## src/rtl/fb_scanout.sv

```systemverilog
// fb_scanout: framebuffer scanout, fetches words into a FIFO and streams decoded pixels
// Ports: clk/rst (async active-high); start/continuous frame control;
//   mem_req/mem_addr/mem_ack/mem_rdata word read channel;
//   pix_valid/pix_ready/pix_rgb/pix_x/pix_y/pix_sof/pix_eol pixel stream;
//   busy/frame_done/frame_sum status. Define FB_SCANOUT_FRAME_SUM_EN for the frame_sum accumulator.
module fb_scanout #(
  parameter int          FB_WIDTH     = 320,
  parameter int          FB_HEIGHT    = 240,
  parameter logic [31:0] FB_BASE_ADDR = 32'h10000,
  parameter int          PIX_MODE     = 0,
  parameter int          FIFO_DEPTH   = 16
) (
  input  logic        clk,
  input  logic        rst,
  input  logic        start,
  input  logic        continuous,
  output logic        mem_req,
  output logic [31:0] mem_addr,
  input  logic        mem_ack,
  input  logic [31:0] mem_rdata,
  output logic        pix_valid,
  input  logic        pix_ready,
  output logic [23:0] pix_rgb,
  output logic [15:0] pix_x,
  output logic [15:0] pix_y,
  output logic        pix_sof,
  output logic        pix_eol,
  output logic        busy,
  output logic        frame_done,
  output logic [31:0] frame_sum
);
  localparam int NWORDS = PIX_MODE != 0 ? FB_WIDTH * FB_HEIGHT / 2 : FB_WIDTH * FB_HEIGHT;
  localparam int AW = $clog2(FIFO_DEPTH);
  typedef enum logic [1:0] {IDLE, REQ, DRAIN} state_t;
  state_t state, state_nxt;
  logic [31:0] word_idx;
  logic [31:0] fifo [FIFO_DEPTH];
  logic [AW-1:0] wptr, rptr;
  logic [AW:0] count;
  logic half, wr, hs, pop, last_word, last_pix, start_ok;
  logic [31:0] word;
  logic [15:0] sub;
  logic [23:0] rgb565;
  assign start_ok = start && !frame_done;
  assign mem_req = state == REQ && count < (AW+1)'(FIFO_DEPTH);
  assign mem_addr = FB_BASE_ADDR + (word_idx << 2);
  assign wr = mem_req && mem_ack;
  assign pix_valid = count != '0;
  assign hs = pix_valid && pix_ready;
  assign pop = hs && (PIX_MODE == 0 || half);
  assign last_word = word_idx == 32'(NWORDS - 1);
  assign last_pix = hs && pix_x == 16'(FB_WIDTH - 1) && pix_y == 16'(FB_HEIGHT - 1);
  assign busy = state != IDLE || frame_done;
  assign word = fifo[rptr];
  // RGB565: even pixel in the upper half-word, odd pixel in the lower
  assign sub = half ? word[15:0] : word[31:16];
  assign rgb565 = {sub[15:11], sub[15:13], sub[10:5], sub[10:9], sub[4:0], sub[4:2]};
  assign pix_rgb = !pix_valid ? 24'd0 : PIX_MODE != 0 ? rgb565 : word[31:8];
  assign pix_sof = pix_valid && pix_x == 16'd0 && pix_y == 16'd0;
  assign pix_eol = pix_valid && pix_x == 16'(FB_WIDTH - 1);
  // continuous mode jumps straight back to REQ so the next frame's first
  // request overlaps the frame_done pulse
  always_comb begin
    state_nxt = state;
    case (state)
      IDLE:    state_nxt = start_ok ? REQ : IDLE;
      REQ:     state_nxt = wr && last_word ? DRAIN : REQ;
      DRAIN:   state_nxt = last_pix ? (continuous ? REQ : IDLE) : DRAIN;
      default: state_nxt = IDLE;
    endcase
  end
  always_ff @(posedge clk) if (wr) fifo[wptr] <= mem_rdata;
  always_ff @(posedge clk or posedge rst) begin
    if (rst) begin
      state <= IDLE;
      word_idx <= '0;
      wptr <= '0;
      rptr <= '0;
      count <= '0;
      half <= 1'b0;
      pix_x <= '0;
      pix_y <= '0;
      frame_done <= 1'b0;
    end else begin
      state <= state_nxt;
      frame_done <= last_pix;
      count <= count + (AW+1)'(wr) - (AW+1)'(pop);
      if (wr) begin
        wptr <= wptr + 1'b1;
        word_idx <= last_word ? '0 : word_idx + 32'd1;
      end
      if (pop) rptr <= rptr + 1'b1;
      if (hs && PIX_MODE != 0) half <= ~half;
      if (hs) begin
        pix_x <= pix_eol ? 16'd0 : pix_x + 16'd1;
        if (pix_eol) pix_y <= pix_y == 16'(FB_HEIGHT - 1) ? 16'd0 : pix_y + 16'd1;
      end
    end
  end
`ifdef FB_SCANOUT_FRAME_SUM_EN
  logic [31:0] sum;
  // the sof pixel restarts the sum so a continuous restart never loses the last pixel
  always_ff @(posedge clk or posedge rst) begin
    if (rst) sum <= '0;
    else if (state == IDLE && start_ok) sum <= '0;
    else if (hs) sum <= (pix_sof ? 32'd0 : sum) + {8'h0, pix_rgb};
  end
  assign frame_sum = sum;
`else
  assign frame_sum = 32'd0;
`endif
endmodule

```

## config.mk

```make
export PLATFORM = ihp-sg13g2
export DESIGN_NAME = fb_scanout
export DESIGN_NICKNAME = d
export VERILOG_FILES = /design/src/rtl/fb_scanout.sv
export SDC_FILE = /design/constraint.sdc
export NUM_CORES = 1
export LEC_CHECK = 0
export BUFFER_PORTS_ARGS = -buffer_cell sg13g2_buf_4
export CORE_ASPECT_RATIO = 0.5
export CORE_MARGIN = 20
export CORE_UTILIZATION = 27
export DETAILED_ROUTE_END_ITERATION = 6
export GPL_TIMING_DRIVEN = 0
export PLACE_DENSITY = 0.54
export SLEW_MARGIN = 10
export SYNTH_ARGS = -nofsm -noshare
export SYNTH_HDL_FRONTEND = slang
export SYNTH_SLANG_ARGS = --single-unit
export TNS_END_PERCENT = 50
```

## constraint.sdc

```tcl
create_clock -name clk -period 2.1 [get_ports clk]
set_input_delay 0.315 -clock clk [delete_from_list [all_inputs] [get_ports clk]]
set_output_delay 0.315 -clock clk [all_outputs]
set_load 0.005 [all_outputs]
```

Word level (Yosys, flattened, before mapping)
Memories as Yosys holds them, arrays and structs flattened.
Index checks and enable logic that the tools add are counted.
{"block": "totals", "word_cells": 52, "memories": 1, "latchBits": 0, "mem_bits_rw": 512, "input_bits": 38, "reg_bits": 80, "output_inout_bits": 126, "romBits": 0}
{"memory": "fifo", "depth": 16, "width": 32, "read_ports": 1, "rd_clocked_by_memory_dff": 0, "wr": 1, "line_no": "37", "source": "logic [31:0] fifo [FIFO_DEPTH];"}
{"block": "classes", "n_shift": 0, "muxes": 11, "n_eq_ne": 5, "mul": 0, "bitwise_logic": 0, "n_reduce_logical": 18, "div": 0, "n_addsub": 8, "n_lt_le_gt_ge": 1}
{"operator": "16-bit by 1-bit adder with 16-bit output, second input constant", "n": 2}
{"operator": "17-bit by 32-bit adder with 32-bit output, first input constant", "n": 1}
{"operator": "32-bit by 1-bit adder with 32-bit output, second input constant", "n": 1}
{"operator": "32-bit by 17-bit == test with 1-bit output, second input constant", "n": 1}
{"operator": "16-bit zero test", "n": 2}
{"operator": "16-bit 2-to-1 mux", "n": 2}
{"operator": "32-bit 2-to-1 mux", "n": 1}
{"operator": "24-bit 2-to-1 mux", "n": 1}
{"operator": "16-bit by 8-bit == test with 1-bit output, second input constant", "n": 1}
{"operator": "16-bit by 9-bit == test with 1-bit output, second input constant", "n": 1}
{"operator": "1-bit logical AND", "n": 10}
{"operator": "4-bit by 1-bit adder with 4-bit output, second input constant", "n": 2}
{"operator": "2-bit case mux with 3 select lines", "n": 1}
{"operator": "5-bit by 1-bit adder with 5-bit output", "n": 1}
{"operator": "5-bit < comparator, second input constant", "n": 1}
{"operator": "5-bit nonzero test", "n": 1}
{"operator": "5-bit by 1-bit subtractor with 5-bit output", "n": 1}
{"operator": "1-bit 2-to-1 mux", "n": 4}
{"operator": "2-bit 2-to-1 mux", "n": 2}
{"operator": "2-bit by 1-bit == test with 1-bit output, second input constant", "n": 1}
{"operator": "2-bit == test, second input constant", "n": 1}
{"operator": "2-bit zero test", "n": 1}
{"operator": "2-bit AND reduction", "n": 1}
{"operator": "2-bit nonzero test", "n": 1}
{"operator": "2 further kinds", "n": 2}

Depth between registers and ports, before layout
Gate-level depths: netlist (run 1).
{"block": "depth", "ltp_word": 6, "mapped_depth": 10, "mapped_depth_nobuf": 5}

Worst setup path before layout (run 1)
OpenSTA, ideal clock, no wires.
{"block": "synth_path", "kind": "register -> output", "startpoint": "reg rptr[2]", "endpoint": "out pix_rgb[10]", "path_stages_with_launch": 5, "slack_ns": 0.607, "t_required_ns": 1.785, "n_path_buf": 2, "arrival_ns": 1.178, "cell_sequence": "dfrbpq_1 > buf_1 > buf_1 > mux4_1 > and2_1"}
{"block": "synth_between", "elab_chain_len": 2}
{"item": "from (decl)", "line_no": "38", "source": "logic [AW-1:0] wptr, rptr;"}
{"item": "from (signal assigned)", "line_no": "92", "source": "if (pop) rptr <= rptr + 1'b1;"}
{"item": "memory read 16 x 32 bit"}
{"item": "24-bit 2-to-1 mux", "line_no": "58", "source": "assign pix_rgb = !pix_valid ? 24'd0 : PIX_MODE != 0 ? rgb565 : word[31:8];"}
{"item": "to (decl)", "line_no": "23", "source": "output logic [23:0] pix_rgb,"}
Every way passes these cells.

Final worst setup path (run 1)
{"block": "layout_path", "startpoint": "reg rptr[1]", "endpoint": "out pix_rgb[21]"}
The elaborated chain is that of the path after synthesis.

==> flow_metrics.py, run 1 <==
metrics = {
    "run_status": {
        "status": "complete, but fails checks",
        "violations": "max-fanout violations",
    },
    "yosys": {
        "synth_top_cell_by_area": "dfrbpq_1",
        "synth.distinct_cells": 38,
        "ys_top_cells_by_area": "dfrbpq_1 56%, mux2_1 17%, mux4_1 11%",
        "yosys_warnings": 1,
        "synth_most_common_cell": "dfrbpq_1",
        "syn_area_mm2": 0.0405,
        "synth_top_area_share_pct": 56.2,
        "syn_avg_cell_area_um2": 25.9,
        "netlist_instances": 1561,
        "synthTopCellsByCount": "464 x dfrbpq_1, 389 x mux2_1, 159 x buf_1, 120 x mux4_1, 60 x xnor2_1",
        "synth.yosys.seq_area_share_pct": 56.2,
        "synthFlopType": "dfrbpq_1",
        "ys_ff_latch": 464,
    },
    "clock_tree": {
        "clock_sinks": 464,
        "cts-root-buf": "buf_16",
        "cts_tree": "done",
        "clkLatencyLatePin_ns": 0.33,
        "numCtsBuffers": 75,
        "clkTransAtPathRegs_ns": 0.03,
        "ctsLongestPathBuffers": 3,
        "cts.htree.levels": 4,
    },
    "timing": {
        "finalSetupViolations": 0,
        "hold_viol": 0,
        "worst_pin_slew_ns": 0.457,
        "drv_fanout": 1,
        "fmax_mhz": 498,
        "fin_crit_sh_pct": 95.5,
        "finalCriticalPeriod_ns": 2.01,
        "fin_setup_tns_ns": 0,
        "slew_headroom_pct": 81.8,
        "rsz0062_at_grt": "no",
        "fin_ws_ns": 0.0939,
        "drv_slew": 0,
        "final.setup_skew_ns": 0.0176,
    },
    "critical_path": {
        "cp-endpoint": "pix_rgb[21]",
        "start_kind": "flop",
        "crit_chain": "buf_1, buf_2, buf_8, buf_1, buf_4, mux4_1, mux4_1, and2_1, buf_4",
        "r2r_cells": 11,
        "reg2reg_slack_ns": 0.17,
        "critical_path_arrival_ns": 1.69,
        "worstSetupPathType": "reg2out",
        "r2r-start": "count[4]",
        "cpMaxStageDelayCell": "mux4_1",
        "path_max_fanout": 8,
        "slowest_delay_ns": 0.23,
        "critPathLaunch": "rptr[1]",
        "crit_required_ns": 1.78,
        "crit_path_end_kind": "output pin",
        "rr_endpoint": "fifo[10][29]",
    },
    "power_and_ir_drop": {
        "irDropWorstVdd_mv": 6.65,
        "finalPower_uw": 37100,
        "leakage_uw": 6.45,
        "cellPowerDensity_mw_per_mm2": 747,
    },
    "global_route": {
        "grt.total_usage_pct": 5.97,
        "overflow": 0,
        "grt_pass1_vias": 14400,
        "grt_max_degree": 17,
        "antenna_found_initial": 0,
        "grt_pass1_wl_mm": 123,
    },
    "final_layout": {
        "synthToLayoutAreaGrowth_pct": 22.7,
        "nets": 2287,
        "antenna_cells": 0,
        "final_cells": 2253,
        "drive_above_1_share_pct": 14.0,
    },
    "place": {
        "dp_cells": 2173,
        "portBuffers": 97,
        "preCtsSetupSlack_ns": -0.247,
        "dpl.hpwl_mm": 62.9,
        "gp_congestion": 0.452,
    },
    "run": {
        "max-cap-violations": 0,
    },
    "routing": {
        "routed_wl_mm": 85.8,
        "ant_nets": 0,
        "vias_per_cell": 5.80,
        "first_iter_violations": 517,
        "dr.pass1.iters": 4,
        "wire_per_inst_um": 38.1,
        "num_vias": 13100,
        "drc": 0,
    },
    "die": {
        "fp.coreArea_mm2": 0.147,
        "initial_core_util_pct": 27.5,
        "die_w_um": 587,
        "die_h_um": 314,
        "num_rows": 71,
        "tap_cells": 0,
        "die_area_mm2": 0.184,
        "io_pins": 164,
    },
    "min_path": {
        "min_path_type": "in2reg",
    },
}
## critical path: cells and delay by family, from the launching register on
kind | cells | cell delay, ns
flip-flops | 1 | 0.16
AND/OR/NAND/NOR | 1 | 0.10
buffers and inverters | 6 | 0.72
multiplexers | 2 | 0.40
## how the worst min path moves through the flow
stage | startpoint | end | slack [ns] | cells past startpoint
4_1_cts | pix_ready | count[1] | 0.14 | 2
6_report | pix_ready | count[1] | 0.18 | 2
3_3_place_gp | word_idx[2] | word_idx[2] | 0.28 | 1
5_1_grt | pix_ready | count[1] | 0.12 | 2
2_1_floorplan | word_idx[31] | word_idx[31] | 0.26 | 1
3_5_place_dp | word_idx[9] | word_idx[9] | 0.29 | 1
## through the flow
step	util [%]	hold WS [ns]	area (um^2)
finish	33.8	0.180	49600
detailed placement	31.1	0.286	45600
floorplan	-	0.260	43500
CTS	33.7	0.138	49500
global route	33.8	0.121	49600
global placement	30.6	0.285	44900
## flip-flops by register name, summed over array words and instances (netlist names)
signal      cells
wptr            4
rptr            4
state           2
fifo          384
frame_done      1
pix_x          16
pix_y          16
count           5
word_idx       32
## per-layer routing
metal	share of wire [%]	wire [um]	global-route usage, %	up-vias
Metal5	0	0	0	-
Metal4	0.81	695	0.0406	2
Metal3	45	38300	9.77	86
Metal2	55	46800	14.5	6015
Metal1	-	-	-	6955
## timing repair
item                                    4_1_cts  5_1_grt
endpoints found under the setup margin       24       28
setup buffers                                 0        3
pin swaps                                     0        2
hold buffers                                  0        0
gates resized for setup                      59       21
## layout make-up
type	instances	area, um^2
Multi-Input combinational cell	831	15100
Sequential cell	464	22700
Buffer	243	2530
Clock buffer	81	3670
Fill cell	9030	97200
Tie cell	418	3030
Inverter	17	94.3
Timing Repair Buffer	199	2450
## layout by cell type, fill, tap and decap left out, types with 11 or more instances in the layout
cell and n:
nor3_1 11, xnor2_1 60, buf_2 44, o21ai_1 14, xor2_1 21, tiehi 384, nand4_1 19, nor2_1 29
buf_4 136, mux2_1 389, dfrbpq_1 463, mux4_1 120, nand2_1 38, tielo 34, buf_8 39, inv_1 16
nor4_1 11, buf_16 83, nand3_1 24, and2_1 32, buf_1 221, nand2b_1 12
## kinds of logic (layout without fill, tap and decap cells)
kind of cell / count (synthesis) / after routing / share of synthesized area, %
flops: 464 / 464 / 56.2
compound gates: 23 / 23 / 0.552
simple gates: 218 / 218 / 5.15
xor+xnor: 81 / 81 / 2.91
buf+inv: 264 / 540 / 6.42
mux: 509 / 509 / 28.7
other cells: 2 / 418 / 0.0359
## power by group
part	internal (uW)	switching (uW)
clock	5600	2790
combinational	6550	3820
sequential	17000	1270
total	29200	7880
(Power assumes the default switching activity.)
==> inputs of run 2 (changes only) <==
==> constraint.sdc (replaced) <==
create_clock -name clk -period 1.97 [get_ports clk]
set_input_delay 0.2955 -clock clk [delete_from_list [all_inputs] [get_ports clk]]
set_output_delay 0.2955 -clock clk [all_outputs]
set_load 0.005 [all_outputs]
==> run 2 against run 1 <==
The run still ends with max-fanout violations unresolved. Wire length about the same. Register-to-register slack worse by 0.05 ns. Global-route usage about the same. Flip-flop and latch count unchanged. First-iteration DRC count up 8.7%.
==> flow_metrics.py, run 2 (synthesized netlist as in run 1, its figures left out) <==
metrics = {
    "timing": {
        "drv_fanout": 1,
        "drv_slew": 0,
        "worst_pin_slew_ns": 0.444,
        "finalCriticalPeriod_ns": 1.87,
        "finalSetupViolations": 0,
        "fin_setup_tns_ns": 0,
        "fmax_mhz": 535,
        "slew_headroom_pct": 82.3,
        "final.setup_skew_ns": 0.0180,
        "hold_viol": 0,
        "fin_crit_sh_pct": 95.0,
    },
    "clock_tree": {
        "cts_tree": "done",
        "clkTransAtPathRegs_ns": 0.02,
        "clock_sinks": 464,
        "cts-root-buf": "buf_16",
        "numCtsBuffers": 75,
        "clkLatencyLatePin_ns": 0.33,
        "cts.htree.levels": 4,
        "ctsLongestPathBuffers": 3,
    },
    "critical_path": {
        "r2r-start": "count[4]",
        "crit_path_end_kind": "output pin",
        "start_kind": "flop",
        "r2r_cells": 11,
        "crit_family": "multiplexers",
        "crit_required_ns": 1.67,
        "cpMaxStageDelayCell": "mux4_1",
        "rr_endpoint": "fifo[6][17]",
        "crit_chain": "buf_8, buf_2, buf_8, mux4_1, mux4_1, and2_1, buf_4",
        "cp_num_buf_inv": 4,
        "path_max_fanout": 8,
        "worst-path-stages": 7,
        "slowest_delay_ns": 0.26,
        "critical_path_arrival_ns": 1.58,
        "worstSetupPathType": "reg2out",
        "reg2reg_slack_ns": 0.12,
    },
    "routing": {
        "wire_per_inst_um": 38.1,
        "first_iter_violations": 562,
        "num_vias": 13000,
        "wl_metal2_mm": 46.4,
        "top_layer": "Metal5",
        "routed_wl_mm": 85.8,
        "wl_metal4_mm": 1.07,
        "vias_per_cell": 5.78,
        "wl_metal3_mm": 38.4,
        "drc": 0,
        "dr.pass1.iters": 4,
        "ant_nets": 0,
    },
    "final_layout": {
        "largest_reg_flops": 384,
        "multi_input_area_mm2": 0.0151,
        "nets": 2287,
        "antenna_cells": 0,
        "register_area_mm2": 0.0227,
        "layout_common_cells": "457 x dfrbpq_1, 389 x mux2_1, 384 x tiehi",
        "top_register": "fifo",
        "reg_top3": "fifo: 384 flops, word_idx: 32 flops",
        "drive_above_1_share_pct": 15.0,
        "synthToLayoutAreaGrowth_pct": 23.3,
        "final_cells": 2253,
        "mostFrequentLayoutCell": "dfrbpq_1",
        "fillers": 8994,
    },
    "die": {
        "tap_cells": 0,
        "die_area_mm2": 0.184,
        "die_h_um": 314,
        "fp.coreArea_mm2": 0.147,
        "num_rows": 71,
        "die_w_um": 587,
        "io_pins": 164,
        "initial_core_util_pct": 27.5,
    },
    "run_status": {
        "status": "complete, but fails checks",
        "violations": "max-fanout violations",
    },
    "place": {
        "gp_congestion": 0.452,
        "portBuffers": 97,
        "dpl.hpwl_mm": 62.9,
        "dp_cells": 2173,
    },
    "power_and_ir_drop": {
        "leakage_uw": 6.45,
        "irDropWorstVdd_mv": 8.88,
        "cellPowerDensity_mw_per_mm2": 796,
    },
    "global_route": {
        "grt_pass1_vias": 14400,
        "overflow": 0,
        "grt.total_usage_pct": 5.97,
        "antenna_found_initial": 0,
        "grt_pass1_wl_mm": 123,
        "grt_max_degree": 17,
    },
    "run": {
        "max-cap-violations": 0,
    },
    "min_path": {
        "min_path_type": "in2reg",
        "hold_end": "count[1]",
        "holdPathStages": 2,
        "min_from": "pix_ready",
    },
}
==> run 2: changes by cell type in the layout (fill, tap and decap cells not counted) <==
cell,change
buf_1,-16
buf_2,+7
buf_8,+6
dfrbpq_1,-6
dfrbpq_2,+6
buf_16,+3
nor3_1,-1
nor3_2,+1
==> run 2: through the flow <==
stage	hold WS [ns]	total power [uW]	setup slack, ns	area [um^2]	util [%]
6_report	0.160	39700	0.0993	49900	34.0
5_1_grt	0.102	41300	-0.00326	49900	34.0
4_1_cts	0.118	40000	-0.00809	49800	33.9
3_5_place_dp	0.286	30500	-0.357	45600	31.1
3_3_place_gp	0.285	30200	-0.763	44900	30.6
2_1_floorplan	0.260	26800	0.0787	43500	-
==> run 2: how the worst max path moves through the flow <==
stage                       from            to  slack, ns
floorplan                    rst      count[0]       0.08
global placement             rst      pix_y[6]      -0.76
detailed placement       rptr[0]   pix_rgb[13]      -0.36
CTS                      rptr[0]   pix_rgb[13]     -0.008
global route        word_idx[15]  mem_addr[29]     -0.003
finish                   rptr[0]   pix_rgb[21]        0.1
==> run 2: worst register-to-register path, stage by stage (launching register included) <==
cell	delay, ns
dfrbpq_1	0.19
nand2b_1	0.09
buf_2	0.11
nor2_1	0.07
buf_2	0.14
nand3b_1	0.10
buf_2	0.11
nor2_1	0.06
buf_2	0.18
buf_8	0.13
buf_1	0.34
mux2_1	0.25
==> run 2: where the power goes <==
part / internal, uW / switching (uW)
logic: 7140 / 4100
registers: 18200 / 1350
clock network: 5970 / 2980
==> run 2: cell type report <==
cell class                 count  share of cell area, %
buffer                       236                   5.09
clock buffer                  81                   7.36
inverter                      17                  0.189
multi-input combinational    831                   30.3
sequential                   464                   45.6
tie                          418                   6.08
timing repair buffer         206                   5.35
==> run 2: metal layers <==
layer / GRT usage [%] / vias to the layer above
Metal1: - / 6960
Metal2: 14.5 / 5940
Metal3: 9.81 / 112
Metal4: 0.0248 / 2
Metal5: 0 / -
==> run 2: repair_timing <==
| action | in CTS | in global routing |
|---|---|---|
| resized for setup | 94 | 32 |
| endpoints found under the setup margin | 31 | 72 |
| hold endpoints to repair | 0 | 0 |
| setup buffers | 4 | 6 |
| pin swaps | 3 | 2 |
| gates cloned | 0 | 0 |
| hold buffers | 0 | 0 |
==> inputs of run 3 (changes only) <==
--- a/config.mk
+++ b/config.mk
@@ -11,7 +11,7 @@
 export CORE_UTILIZATION = 27
 export DETAILED_ROUTE_END_ITERATION = 6
 export GPL_TIMING_DRIVEN = 0
-export PLACE_DENSITY = 0.54
+export PLACE_DENSITY = 0.55
 export SLEW_MARGIN = 10
 export SYNTH_ARGS = -nofsm -noshare
 export SYNTH_HDL_FRONTEND = slang
==> constraint.sdc (replaced) <==
create_clock -name clk -period 1.7 [get_ports clk]
set_input_delay 0.255 -clock clk [delete_from_list [all_inputs] [get_ports clk]]
set_output_delay 0.255 -clock clk [all_outputs]
set_load 0.005 [all_outputs]
==> run 3 against run 2 <==
The run ends with max-fanout violations, negative setup slack unresolved. Cell area increased by 3.5%. Combinational power increased by 26%. Global-route usage decreased by 0.075 points. Total power increased by 19%. Critical path depth increased by 1. Register-to-register slack got worse by 0.04 ns. Critical path type unchanged. Wire length decreased by 0.57%. Highest routed layer is now Metal4. Die area unchanged. Count of clock-buffer cells in the layout unchanged. Sequential power increased by 16%.
==> flow_metrics.py, run 3 (synthesized netlist as in run 1, its figures left out) <==
metrics = {
    "run_status": {
        "status": "complete, but fails checks",
        "violations": "max-fanout violations, negative setup slack",
    },
    "timing": {
        "fmax_mhz": 562,
        "finalCriticalPeriod_ns": 1.78,
        "finalSetupViolations": 23,
        "rsz0062_at_grt": "yes",
        "hold_slack_ns": 0.112,
        "worst_pin_slew_ns": 0.345,
        "slew_headroom_pct": 86.3,
        "drv_fanout": 1,
        "drv_slew": 0,
        "fin_ws_ns": -0.0798,
        "hold_viol": 0,
        "fin_crit_sh_pct": 105,
        "final.setup_skew_ns": 0.00918,
    },
    "final_layout": {
        "multi_input_area_mm2": 0.0152,
        "fillers": 8913,
        "layout_common_cells": "447 x dfrbpq_1, 389 x mux2_1, 384 x tiehi",
        "largest_reg_flops": 384,
        "top_register": "fifo",
        "drive_above_1_share_pct": 17.7,
        "utilization_pct": 35.2,
        "antenna_cells": 0,
        "reg_top3": "fifo: 384 flops, word_idx: 32 flops",
        "nets": 2322,
        "synthToLayoutAreaGrowth_pct": 27.7,
        "mostFrequentLayoutCell": "dfrbpq_1",
        "register_area_mm2": 0.0228,
    },
    "critical_path": {
        "crit_top_cell": "buf_16",
        "crit_chain": "buf_16, buf_16, buf_16, buf_16, mux4_1, mux4_1, and2_1, buf_4",
        "start_kind": "flop",
        "critical_path_arrival_ns": 1.52,
        "crit_required_ns": 1.44,
        "cpMaxStageDelayCell": "mux4_1",
        "worstSetupPathType": "reg2out",
        "critPathLaunch": "rptr[0]",
        "r2r-start": "state[0]",
        "path_max_fanout": 8,
        "slowest_delay_ns": 0.24,
        "crit_path_end_kind": "output pin",
    },
    "routing": {
        "vias_per_cell": 5.77,
        "routed_wl_mm": 85.3,
        "drc": 0,
        "ant_nets": 0,
        "num_vias": 13200,
        "wire_per_inst_um": 37.3,
        "dr.pass1.iters": 5,
        "first_iter_violations": 532,
    },
    "place": {
        "gp_congestion": 0.452,
        "dpl.hpwl_mm": 62.7,
        "portBuffers": 97,
    },
    "global_route": {
        "antenna_found_initial": 0,
        "grt_pass1_wl_mm": 122,
        "grt.total_usage_pct": 5.90,
        "grt_pass1_vias": 14400,
        "overflow": 0,
        "grt_max_degree": 17,
    },
    "clock_tree": {
        "cts_tree": "done",
        "cts-root-buf": "buf_16",
        "clkTransAtPathRegs_ns": 0.03,
        "cts.htree.levels": 4,
        "ctsLongestPathBuffers": 3,
        "numCtsBuffers": 75,
        "clock_sinks": 464,
        "clkLatencyLatePin_ns": 0.32,
    },
    "run": {
        "max-cap-violations": 0,
    },
    "power_and_ir_drop": {
        "irDropWorstVdd_mv": 11.8,
        "cellPowerDensity_mw_per_mm2": 912,
        "leakage_uw": 6.38,
    },
    "die": {
        "fp.coreArea_mm2": 0.147,
        "die_area_mm2": 0.184,
        "num_rows": 71,
        "initial_core_util_pct": 27.5,
        "die_h_um": 314,
        "tap_cells": 0,
        "die_w_um": 587,
        "io_pins": 164,
    },
    "min_path": {
        "min_from": "pix_ready",
        "min_path_type": "in2reg",
    },
}
==> run 3: changes by cell type in the layout (fill, tap and decap cells not counted), sizes merged <==
cell / change
buf: +35
==> run 3: final timing paths <==
kind / slack (ns) / to / cells after the start
min in group asynchronous: 0.41 / pix_y[2] / 3
worst max register to register: 0.08 / fifo[12][18] / 12
worst max-delay path: -0.08 / pix_rgb[6] / 8
worst min-delay path: 0.11 / count[1] / 2
worst min register to register: 0.29 / word_idx[9] / 1
max in group asynchronous: 0.68 / count[0] / 5
==> run 3: layout make-up <==
class	instances	share of cell area, %
clock buffers	81	7.11
tie cells	418	5.87
inverters	17	0.186
repair buffers	247	7.45
multi-input cells	831	29.4
plain buffers	230	5.89
flip-flops and latches	464	44.1
==> run 3: layer usage <==
metal   routed length [um]  part of all wire, %  GRT usage [%]  vias up
Metal1                   -                    -              -     7054
Metal2               47000                   55           14.3     6047
Metal3               37700                   44           9.70      108
Metal4                 582                 0.68         0.0339        0
Metal5                   0                    0              0        -
==> run 3: timing repair <==
action	CTS	global route
gates resized for setup	248	83
hold buffers	0	0
gates cloned	0	0
pin swaps	13	17
setup buffers	34	19
setup endpoints to repair	291	296
==> run 3: per-stage QoR <==
stage               cells  total power, uW  TNS (ns)  instance area (um^2)  setup WS (ns)
global placement     2074            34900     -6.32                 44900         -0.394
finish               2288            47100    -0.840                 51600        -0.0798
global route         2288            48900     -4.75                 51600         -0.176
floorplan            1977            31000         0                 43500          0.267
detailed placement   2172            35400    -52.86                 45600         -0.546
CTS                  2273            47300     -2.34                 51000         -0.134
==> run 3: where the power goes <==
part | total, uW | switching [uW] | internal (uW)
Sequential | 22600 | 1590 | 21100
Combinational | 14100 | 4870 | 9230
Clock | 10400 | 3460 | 6920
==> run 3: critical path: cells and delay by family, from the launching register on <==
family | cells | cell delay, ns
AND/OR/NAND/NOR | 1 | 0.10
flip-flops | 1 | 0.23
multiplexers | 2 | 0.47
buffers and inverters | 5 | 0.41
